File: src/rtl/alu_control_seq.sv
// Registered ALU control decoder: 1-cycle decode latency, MUL/DIV hold ALUCtrl for N cycles.
// Backpressure: InReady drops while a multi-cycle op is busy; Flush aborts it, Reset wins over all.
module alu_control_seq #(
  parameter int OPC_W      = 4,
  parameter int FUNCT_W    = 2,
  parameter int CTRL_W     = 4,
  parameter int MUL_CYCLES = 4,
  parameter int DIV_CYCLES = 16
) (
  input  logic               Clock,
  input  logic               Reset,
  input  logic [1:0]         ALUOp,
  input  logic [OPC_W-1:0]   Opcode,
  input  logic [FUNCT_W-1:0] Funct,
  input  logic               InValid,
  input  logic               Flush,
  output logic               InReady,
  output logic [CTRL_W-1:0]  ALUCtrl,
  output logic               CtrlValid,
  output logic               MultiCycle,
  output logic               Busy,
  output logic               Done,
  output logic               Illegal
);

  localparam int MAX_CYC = (MUL_CYCLES > DIV_CYCLES) ? MUL_CYCLES : DIV_CYCLES;
  localparam int CNT_W   = (MAX_CYC > 1) ? $clog2(MAX_CYC) : 1;

  typedef enum logic {IDLE, BUSY} state_t;

  state_t              state_q;
  logic [CNT_W-1:0]    cnt_q;
  logic [CTRL_W-1:0]   alu_ctrl_q;
  logic                ctrl_valid_q;
  logic                multi_q;
  logic                busy_q;
  logic                done_q;
  logic                illegal_q;

  logic [CTRL_W-1:0]   ctrl_d;
  logic                illegal_d;
  logic                multi_d;
  logic [CNT_W-1:0]    cnt_d;
  logic                accept;

  always_comb begin
    ctrl_d    = '0;
    illegal_d = 1'b1;
    multi_d   = 1'b0;
    cnt_d     = '0;
    case (ALUOp)
      2'b00: begin ctrl_d = CTRL_W'(4'b0100); illegal_d = 1'b0; end
      2'b01: begin ctrl_d = CTRL_W'(4'b1100); illegal_d = 1'b0; end
      2'b10: begin
        case (Opcode)
          OPC_W'(0): begin
            if (Funct == FUNCT_W'(0))      begin ctrl_d = CTRL_W'(4'b0000); illegal_d = 1'b0; end
            else if (Funct == FUNCT_W'(1)) begin ctrl_d = CTRL_W'(4'b0010); illegal_d = 1'b0; end
            else if (Funct == FUNCT_W'(2)) begin ctrl_d = CTRL_W'(4'b0011); illegal_d = 1'b0; end
          end
          OPC_W'(1): begin
            if (Funct == FUNCT_W'(0))      begin ctrl_d = CTRL_W'(4'b0100); illegal_d = 1'b0; end
            else if (Funct == FUNCT_W'(1)) begin ctrl_d = CTRL_W'(4'b1100); illegal_d = 1'b0; end
          end
          OPC_W'(2): begin
            if (Funct == FUNCT_W'(0))      begin ctrl_d = CTRL_W'(4'b0110); illegal_d = 1'b0; end
            else if (Funct == FUNCT_W'(1)) begin ctrl_d = CTRL_W'(4'b0111); illegal_d = 1'b0; end
          end
          OPC_W'(3): begin
            // Counter is loaded with N-1 so Busy stays up for exactly N cycles.
            if (Funct == FUNCT_W'(0)) begin
              ctrl_d = CTRL_W'(4'b1000); illegal_d = 1'b0; multi_d = 1'b1;
              cnt_d  = CNT_W'(MUL_CYCLES - 1);
            end else if (Funct == FUNCT_W'(1)) begin
              ctrl_d = CTRL_W'(4'b1001); illegal_d = 1'b0; multi_d = 1'b1;
              cnt_d  = CNT_W'(DIV_CYCLES - 1);
            end
          end
          default: ;
        endcase
      end
      2'b11: begin
        case (Opcode)
          OPC_W'(9):  begin ctrl_d = CTRL_W'(4'b0100); illegal_d = 1'b0; end
          OPC_W'(10): begin ctrl_d = CTRL_W'(4'b1100); illegal_d = 1'b0; end
          OPC_W'(11): begin ctrl_d = CTRL_W'(4'b0001); illegal_d = 1'b0; end
          default: ;
        endcase
      end
    endcase
  end

  assign accept = InValid && (state_q == IDLE) && !Flush;

  always_ff @(posedge Clock) begin
    if (Reset) begin
      state_q      <= IDLE;
      cnt_q        <= '0;
      alu_ctrl_q   <= '0;
      ctrl_valid_q <= 1'b0;
      multi_q      <= 1'b0;
      busy_q       <= 1'b0;
      done_q       <= 1'b0;
      illegal_q    <= 1'b0;
    end else begin
      ctrl_valid_q <= 1'b0;
      illegal_q    <= 1'b0;
      done_q       <= 1'b0;
      case (state_q)
        IDLE: begin
          if (accept) begin
            alu_ctrl_q   <= ctrl_d;
            illegal_q    <= illegal_d;
            multi_q      <= multi_d;
            ctrl_valid_q <= 1'b1;
            if (multi_d) begin
              state_q <= BUSY;
              busy_q  <= 1'b1;
              cnt_q   <= cnt_d;
            end
          end
        end
        BUSY: begin
          if (Flush) begin
            state_q <= IDLE;
            busy_q  <= 1'b0;
            multi_q <= 1'b0;
            cnt_q   <= '0;
          end else if (cnt_q == '0) begin
            state_q <= IDLE;
            busy_q  <= 1'b0;
            done_q  <= 1'b1;
          end else begin
            cnt_q <= cnt_q - CNT_W'(1);
          end
        end
      endcase
    end
  end

  assign InReady    = (state_q == IDLE);
  assign ALUCtrl    = alu_ctrl_q;
  assign CtrlValid  = ctrl_valid_q;
  assign MultiCycle = multi_q;
  assign Busy       = busy_q;
  assign Done       = done_q;
  assign Illegal    = illegal_q;

endmodule

File: config.mk
export PLATFORM = ihp-sg13g2
export DESIGN_NAME = alu_control_seq
export DESIGN_NICKNAME = d
export VERILOG_FILES = /design/src/rtl/alu_control_seq.sv
export SDC_FILE = /design/constraint.sdc
export NUM_CORES = 1
export LEC_CHECK = 0
export ABC_AREA = 1
export BUFFER_PORTS_ARGS = -buffer_cell sg13g2_buf_2
export CORE_UTILIZATION = 40
export CTS_CLUSTER_DIAMETER = 120
export DETAILED_ROUTE_END_ITERATION = 8
export PLACE_DENSITY_LB_ADDON = 0.25
export SYNTH_ARGS = -nofsm -noshare
export SYNTH_HDL_FRONTEND = slang
export SYNTH_SLANG_ARGS = --single-unit
File: constraint.sdc
create_clock -name Clock -period 1.15 [get_ports Clock]
set_input_delay 0.0575 -clock Clock [delete_from_list [all_inputs] [get_ports Clock]]
set_output_delay 0.0575 -clock Clock [all_outputs]
set_load 0.01 [all_outputs]
==> results of run 1 <==
## layer usage
| metal | track usage [%] | share of wire, % | up-vias |
|---|---|---|---|
| Metal1 | - | - | 481 |
| Metal2 | 10.4 | 55 | 342 |
| Metal3 | 7.27 | 44 | 10 |
| Metal4 | 0 | 0.74 | 0 |
| Metal5 | 0 | 0 | - |
## logic make-up after synthesis
family | Yosys count | synth area share [%]
flops | 14 | 42.9
buf+inv | 19 | 6.58
xor+xnor | 1 | 0.907
simple gates | 75 | 38.2
other cells | 1 | 0.454
compound gates | 18 | 11.0
## per-stage QoR
step                      power (mW)  utilization, %  area (um^2)
after floorplan                0.722               -         1690
after global placement         0.757            50.1         1910
after detailed placement       0.759            50.1         1910
after CTS                      0.894            50.9         1930
after global routing           0.924            50.9         1930
final                          0.885            50.9         1930
## worst paths after layout
kind | startpoint | endpoint | slack [ps] | depth (start not counted)
min reg2reg | Busy | Busy | 310 | 2
max reg2reg | state_q | cnt_q[2] | 130 | 7
min | Reset | MultiCycle | 40 | 2
max | state_q | cnt_q[2] | 130 | 7
## flip-flops by register name (all words and copies together), names as in the netlist
signal,cells
Busy,1
state_q,1
Done,1
ALUCtrl,4
CtrlValid,1
cnt_q,4
Illegal,1
MultiCycle,1
## worst register-to-register path: stages, from the launching register on
cell      delay, ps
dfrbpq_1        250
inv_1           110
nor2_1          110
buf_1           130
nand3_1          90
nor2b_1          80
nand2_1          40
nor2b_1          80
## power breakdown
group          total [mW]  internal (mW)  switching, mW
clock network       0.140         0.0524         0.0874
logic              0.0769         0.0299         0.0469
registers           0.668          0.665        0.00291
## cell usage in the layout, fill, tap and decap left out
cell type  count
nor2_1        17
a221oi_1       1
o21ai_1        6
nand3_1        7
buf_1          3
buf_2         24
xnor2_1        1
nor3_2         2
nand2b_1       2
a21oi_2        1
nand2_2        3
nor3_1         6
nor2b_1        6
a22oi_1        1
dfrbpq_1      14
a21oi_1        9
inv_1         18
inv_2          1
nand2_1       32
tiehi         14
## synth_stat cells, types with 2 or more instances
cell type,count
nand2_1,32
nor2_1,17
nor3_2,2
nand3_1,7
nand2b_1,2
a21oi_1,9
dfrbpq_1,14
nor3_1,6
inv_1,18
nand2_2,3
o21ai_1,6
nor2b_1,6
## final cells by class
class	instances	area share, %
tie cells	14	5.25
flip-flops and latches	14	35.5
repair buffers	24	11.0
multi-input cells	94	41.5
inverters	19	5.44
clock buffers	3	1.41
==> impl_metrics.py, run 1 <==
metrics = {
    "synth": {
        "ys_ff_latch": 14,
        "ys_seq_area_share_pct": 42.9,
        "syn_inst": 128,
        "synth_top_area_cell": "dfrbpq_1",
        "yosys_most_used_dff": "dfrbpq_1",
        "synth_cell_types": 18,
        "synth_top_area_share_pct": 42.9,
        "avgSynthCellArea_um2": 12.5,
        "netlist_area_um2": 1600,
        "ys_warn_count": 1,
        "yosys-top-cells-area": "dfrbpq_1 43%, nand2_1 15%, nor2_1 7.7%",
    },
    "cells_and_area": {
        "final_cell_count_no_fill": 168,
        "multi_input_area_um2": 802,
        "seq_area_um2": 686,
        "drive_above_1_share_pct": 18.5,
        "num-nets-final": 182,
        "areaGrowthSynthToFinish_pct": 20.9,
        "antennaDiodeCount": 0,
        "fillers": 245,
    },
    "cts": {
        "clockRootBuffer": "buf_2",
        "clock_path_buffers": 2,
        "cts_setup_buffers": 0,
        "insertion_delay_ps": 170,
        "numCtsBuffers": 3,
        "cts_hold_buf": 0,
        "cts.clk_slew.worst_paths_ps": 70,
        "cts_htree_levels": 1,
        "cts_tree": "built",
        "cts.sinks": 14,
        "cts_resized": 0,
    },
    "run": {
        "drv_cap": 0,
    },
    "critical_path": {
        "worstSetupPathType": "flop to flop",
        "end_kind": "flop",
        "critPathArrivalTime_ps": 1070,
        "path_cells": "inv_1 -> nor2_1 -> buf_1 -> nand3_1 -> nor2b_1 -> nand2_1 -> nor2b_1",
        "path_common_cell": "nor2b_1",
        "slowest_delay_ps": 250,
        "cp_max_fo": 6,
        "slowest_stage": "dfrbpq_1",
        "cp_top_family": "simple AND/OR/NAND/NOR gates",
        "start_kind": "flop",
        "cp_num_buf_inv": 2,
        "crit_required_ps": 1210,
    },
    "timing": {
        "clock.fmax_mhz": 984,
        "hold_viol_final": 0,
        "slew_violations": 0,
        "finalSetupViolCount": 0,
        "hold_slack_ps": 38.6,
        "skew_ps": 4.24,
        "setup_ws_ps": 134,
        "finalCritPeriodShare_pct": 88.4,
        "period_minus_slack_ps": 1020,
        "tightest_slew_ps": 188,
        "drv_fanout": 0,
        "max_slew_margin_pct": 92.5,
        "rsz0062_at_grt": "false",
        "fin_tns_setup_ps": 0,
    },
    "die": {
        "n_tap_cell": 0,
        "dieHeight_um": 98.3,
        "row_count": 16,
        "dieArea_um2": 9650,
        "dieWidth_um": 98.3,
        "core_um2": 3800,
        "start_util_pct": 42.1,
        "io_pins": 22,
    },
    "detailed_routing": {
        "route.layer.metal2.wl_um": 1490,
        "drt_iter0_markers": 59,
        "routed_wirelength_um": 2700,
        "ant_nets": 0,
        "num_vias": 833,
        "wl_metal4_um": 20,
        "route.detailed.wl_per_inst_um": 16.1,
        "drc_errors": 0,
        "avgViaCountPerCell": 4.96,
        "wl_metal3_um": 1190,
        "dr.pass1.iters": 4,
    },
    "global_routing": {
        "grt_max_degree": 9,
        "grtUsageTotal_pct": 4.33,
        "antenna_found_initial": 0,
        "overflow": 0,
        "grt_pass1_vias": 811,
        "grt_pass1_wl_um": 4590,
    },
    "power_and_ir_drop": {
        "ir_drop_mv": 2.94,
        "powerDensity_nw_per_um2": 457,
        "p_leak_nw": 120,
    },
    "placed_design": {
        "hpwl_um": 2300,
        "dp_slack_ps": 168,
        "dp.cells": 165,
        "gp_congestion": 0.471,
        "io_buffer_count": 21,
    },
    "status": {
        "status": "finished clean",
    },
    "min_path": {
        "hold_path_class": "input pin to flop",
    },
}
Note: power is estimated with default switching activity, not from simulation.
==> inputs of run 2 (changes only) <==
CELL_PAD_IN_SITES_DETAIL_PLACEMENT = 2   (was default)
CELL_PAD_IN_SITES_GLOBAL_PLACEMENT = 2   (was default)
CORE_UTILIZATION = 32   (was 40)
==> impl_metrics.py, run 2 (same netlist as run 1, synthesis figures left out) <==
metrics = {
    "detailed_routing": {
        "drc_errors": 0,
        "avgViaCountPerCell": 5.12,
        "drt_iter0_markers": 29,
        "dr.pass1.iters": 4,
        "routed_wirelength_um": 3550,
        "num_vias": 865,
        "ant_nets": 0,
        "route.detailed.wl_per_inst_um": 21.0,
    },
    "timing": {
        "fin_tns_setup_ps": 0,
        "skew_ps": 3.62,
        "hold_viol_final": 0,
        "drv_fanout": 0,
        "max_slew_margin_pct": 92.3,
        "period_minus_slack_ps": 1010,
        "rsz0062_at_grt": "false",
        "tightest_slew_ps": 194,
        "finalCritPeriodShare_pct": 87.6,
        "slew_violations": 0,
        "finalSetupViolCount": 0,
        "clock.fmax_mhz": 993,
    },
    "die": {
        "dieWidth_um": 106,
        "io_pins": 22,
        "dieHeight_um": 106,
        "start_util_pct": 33.6,
        "row_count": 18,
        "dieArea_um2": 11200,
        "core_um2": 4770,
        "n_tap_cell": 0,
    },
    "cts": {
        "cts_tree": "built",
        "numCtsBuffers": 3,
        "cts.clk_slew.worst_paths_ps": 50,
        "cts_htree_levels": 1,
        "cts.sinks": 14,
        "cts_hold_buf": 0,
        "clock_path_buffers": 2,
        "insertion_delay_ps": 180,
        "clockRootBuffer": "buf_4",
    },
    "cells_and_area": {
        "drive_above_1_share_pct": 18.9,
        "num-nets-final": 183,
        "areaGrowthSynthToFinish_pct": 22.4,
        "layout_common_cells": "32 x nand2_1, 21 x buf_2, 18 x inv_1",
        "layout_commonest_cell": "nand2_1",
        "antennaDiodeCount": 0,
        "final_cell_area_um2": 1960,
    },
    "power_and_ir_drop": {
        "total_power_uw": 955,
        "ir_drop_mv": 9.72,
        "p_leak_nw": 173,
        "powerDensity_nw_per_um2": 487,
    },
    "critical_path": {
        "cp_max_fo": 6,
        "critPathArrivalTime_ps": 1080,
        "worstSetupPathType": "flop to flop",
        "crit_required_ps": 1220,
        "cp-startpoint": "state_q",
        "start_kind": "flop",
        "end_kind": "flop",
        "r2r_start": "state_q",
    },
    "global_routing": {
        "grt_max_degree": 9,
        "grtUsageTotal_pct": 4.93,
        "grt_pass1_wl_um": 5970,
        "overflow": 0,
        "antenna_found_initial": 0,
        "grt_pass1_vias": 997,
    },
    "placed_design": {
        "placed_area_um2": 1910,
        "hpwl_um": 3080,
        "gp_congestion": 0.472,
        "io_buffer_count": 21,
    },
    "status": {
        "status": "finished clean",
    },
    "min_path": {
        "min_from": "Reset",
        "hold_path_class": "input pin to flop",
    },
    "run": {
        "drv_cap": 0,
    },
}
run 2: cell count changes in the layout (fill, tap and decap cells not counted):
| cell | delta |
|---|---|
| buf_1 | +1 |
| buf_2 | -3 |
| buf_4 | +3 |
| dfrbpq_1 | -1 |
| dfrbpq_2 | +1 |
run 2: metal layers:
metal	track usage, %	up-vias	share of wire, %	wire [um]
Metal5	0	-	0	0
Metal3	7.85	6	45	1580
Metal2	12.4	376	55	1940
Metal1	-	483	-	-
Metal4	0	0	0.85	30
run 2: final timing paths:
path                end  slack (ps)  cells after the start
max            cnt_q[2]         140                      9
min          MultiCycle          50                      2
max reg2reg    cnt_q[2]         140                      9
min reg2reg        Busy         310                      2
run 2: power breakdown:
part	total, mW	internal [mW]	switching [mW]
registers	0.672	0.669	0.00316
clock network	0.202	0.0965	0.105
logic	0.0808	0.0304	0.0504
run 2: layout make-up:
| cell class | instances | area [um^2] |
|---|---|---|
| fill | 362 | 2810 |
| sequential | 14 | 688 |
| tie | 14 | 102 |
| inverter | 19 | 105 |
| multi-input combinational | 94 | 802 |
| timing repair buffer | 25 | 220 |
| clock buffer | 3 | 43.5 |
run 2: through the flow:
step	hold WS (ps)	setup WS, ps	util, %	cells
2_1_floorplan	110	178	-	141
3_3_place_gp	228	185	40.1	166
3_5_place_dp	236	98.1	40.1	166
4_1_cts	43.6	85.4	41.1	169
5_1_grt	45.9	4.58	41.1	169
6_report	52.3	143	41.1	169
run 2: worst max-delay path, cell delays in order (launching register included):
cell	delay, ps
dfrbpq_2	230
inv_1	90
nor2_1	100
inv_1	60
nor2_1	120
inv_1	90
nand2_2	80
nand2_1	60
nand2_1	40
nor2b_1	30
run 2: timing repair:
item / 4_1_cts / 5_1_grt
endpoints found under the setup margin: 0 / 4
resized for setup: 0 / 1
setup buffers: 0 / 0
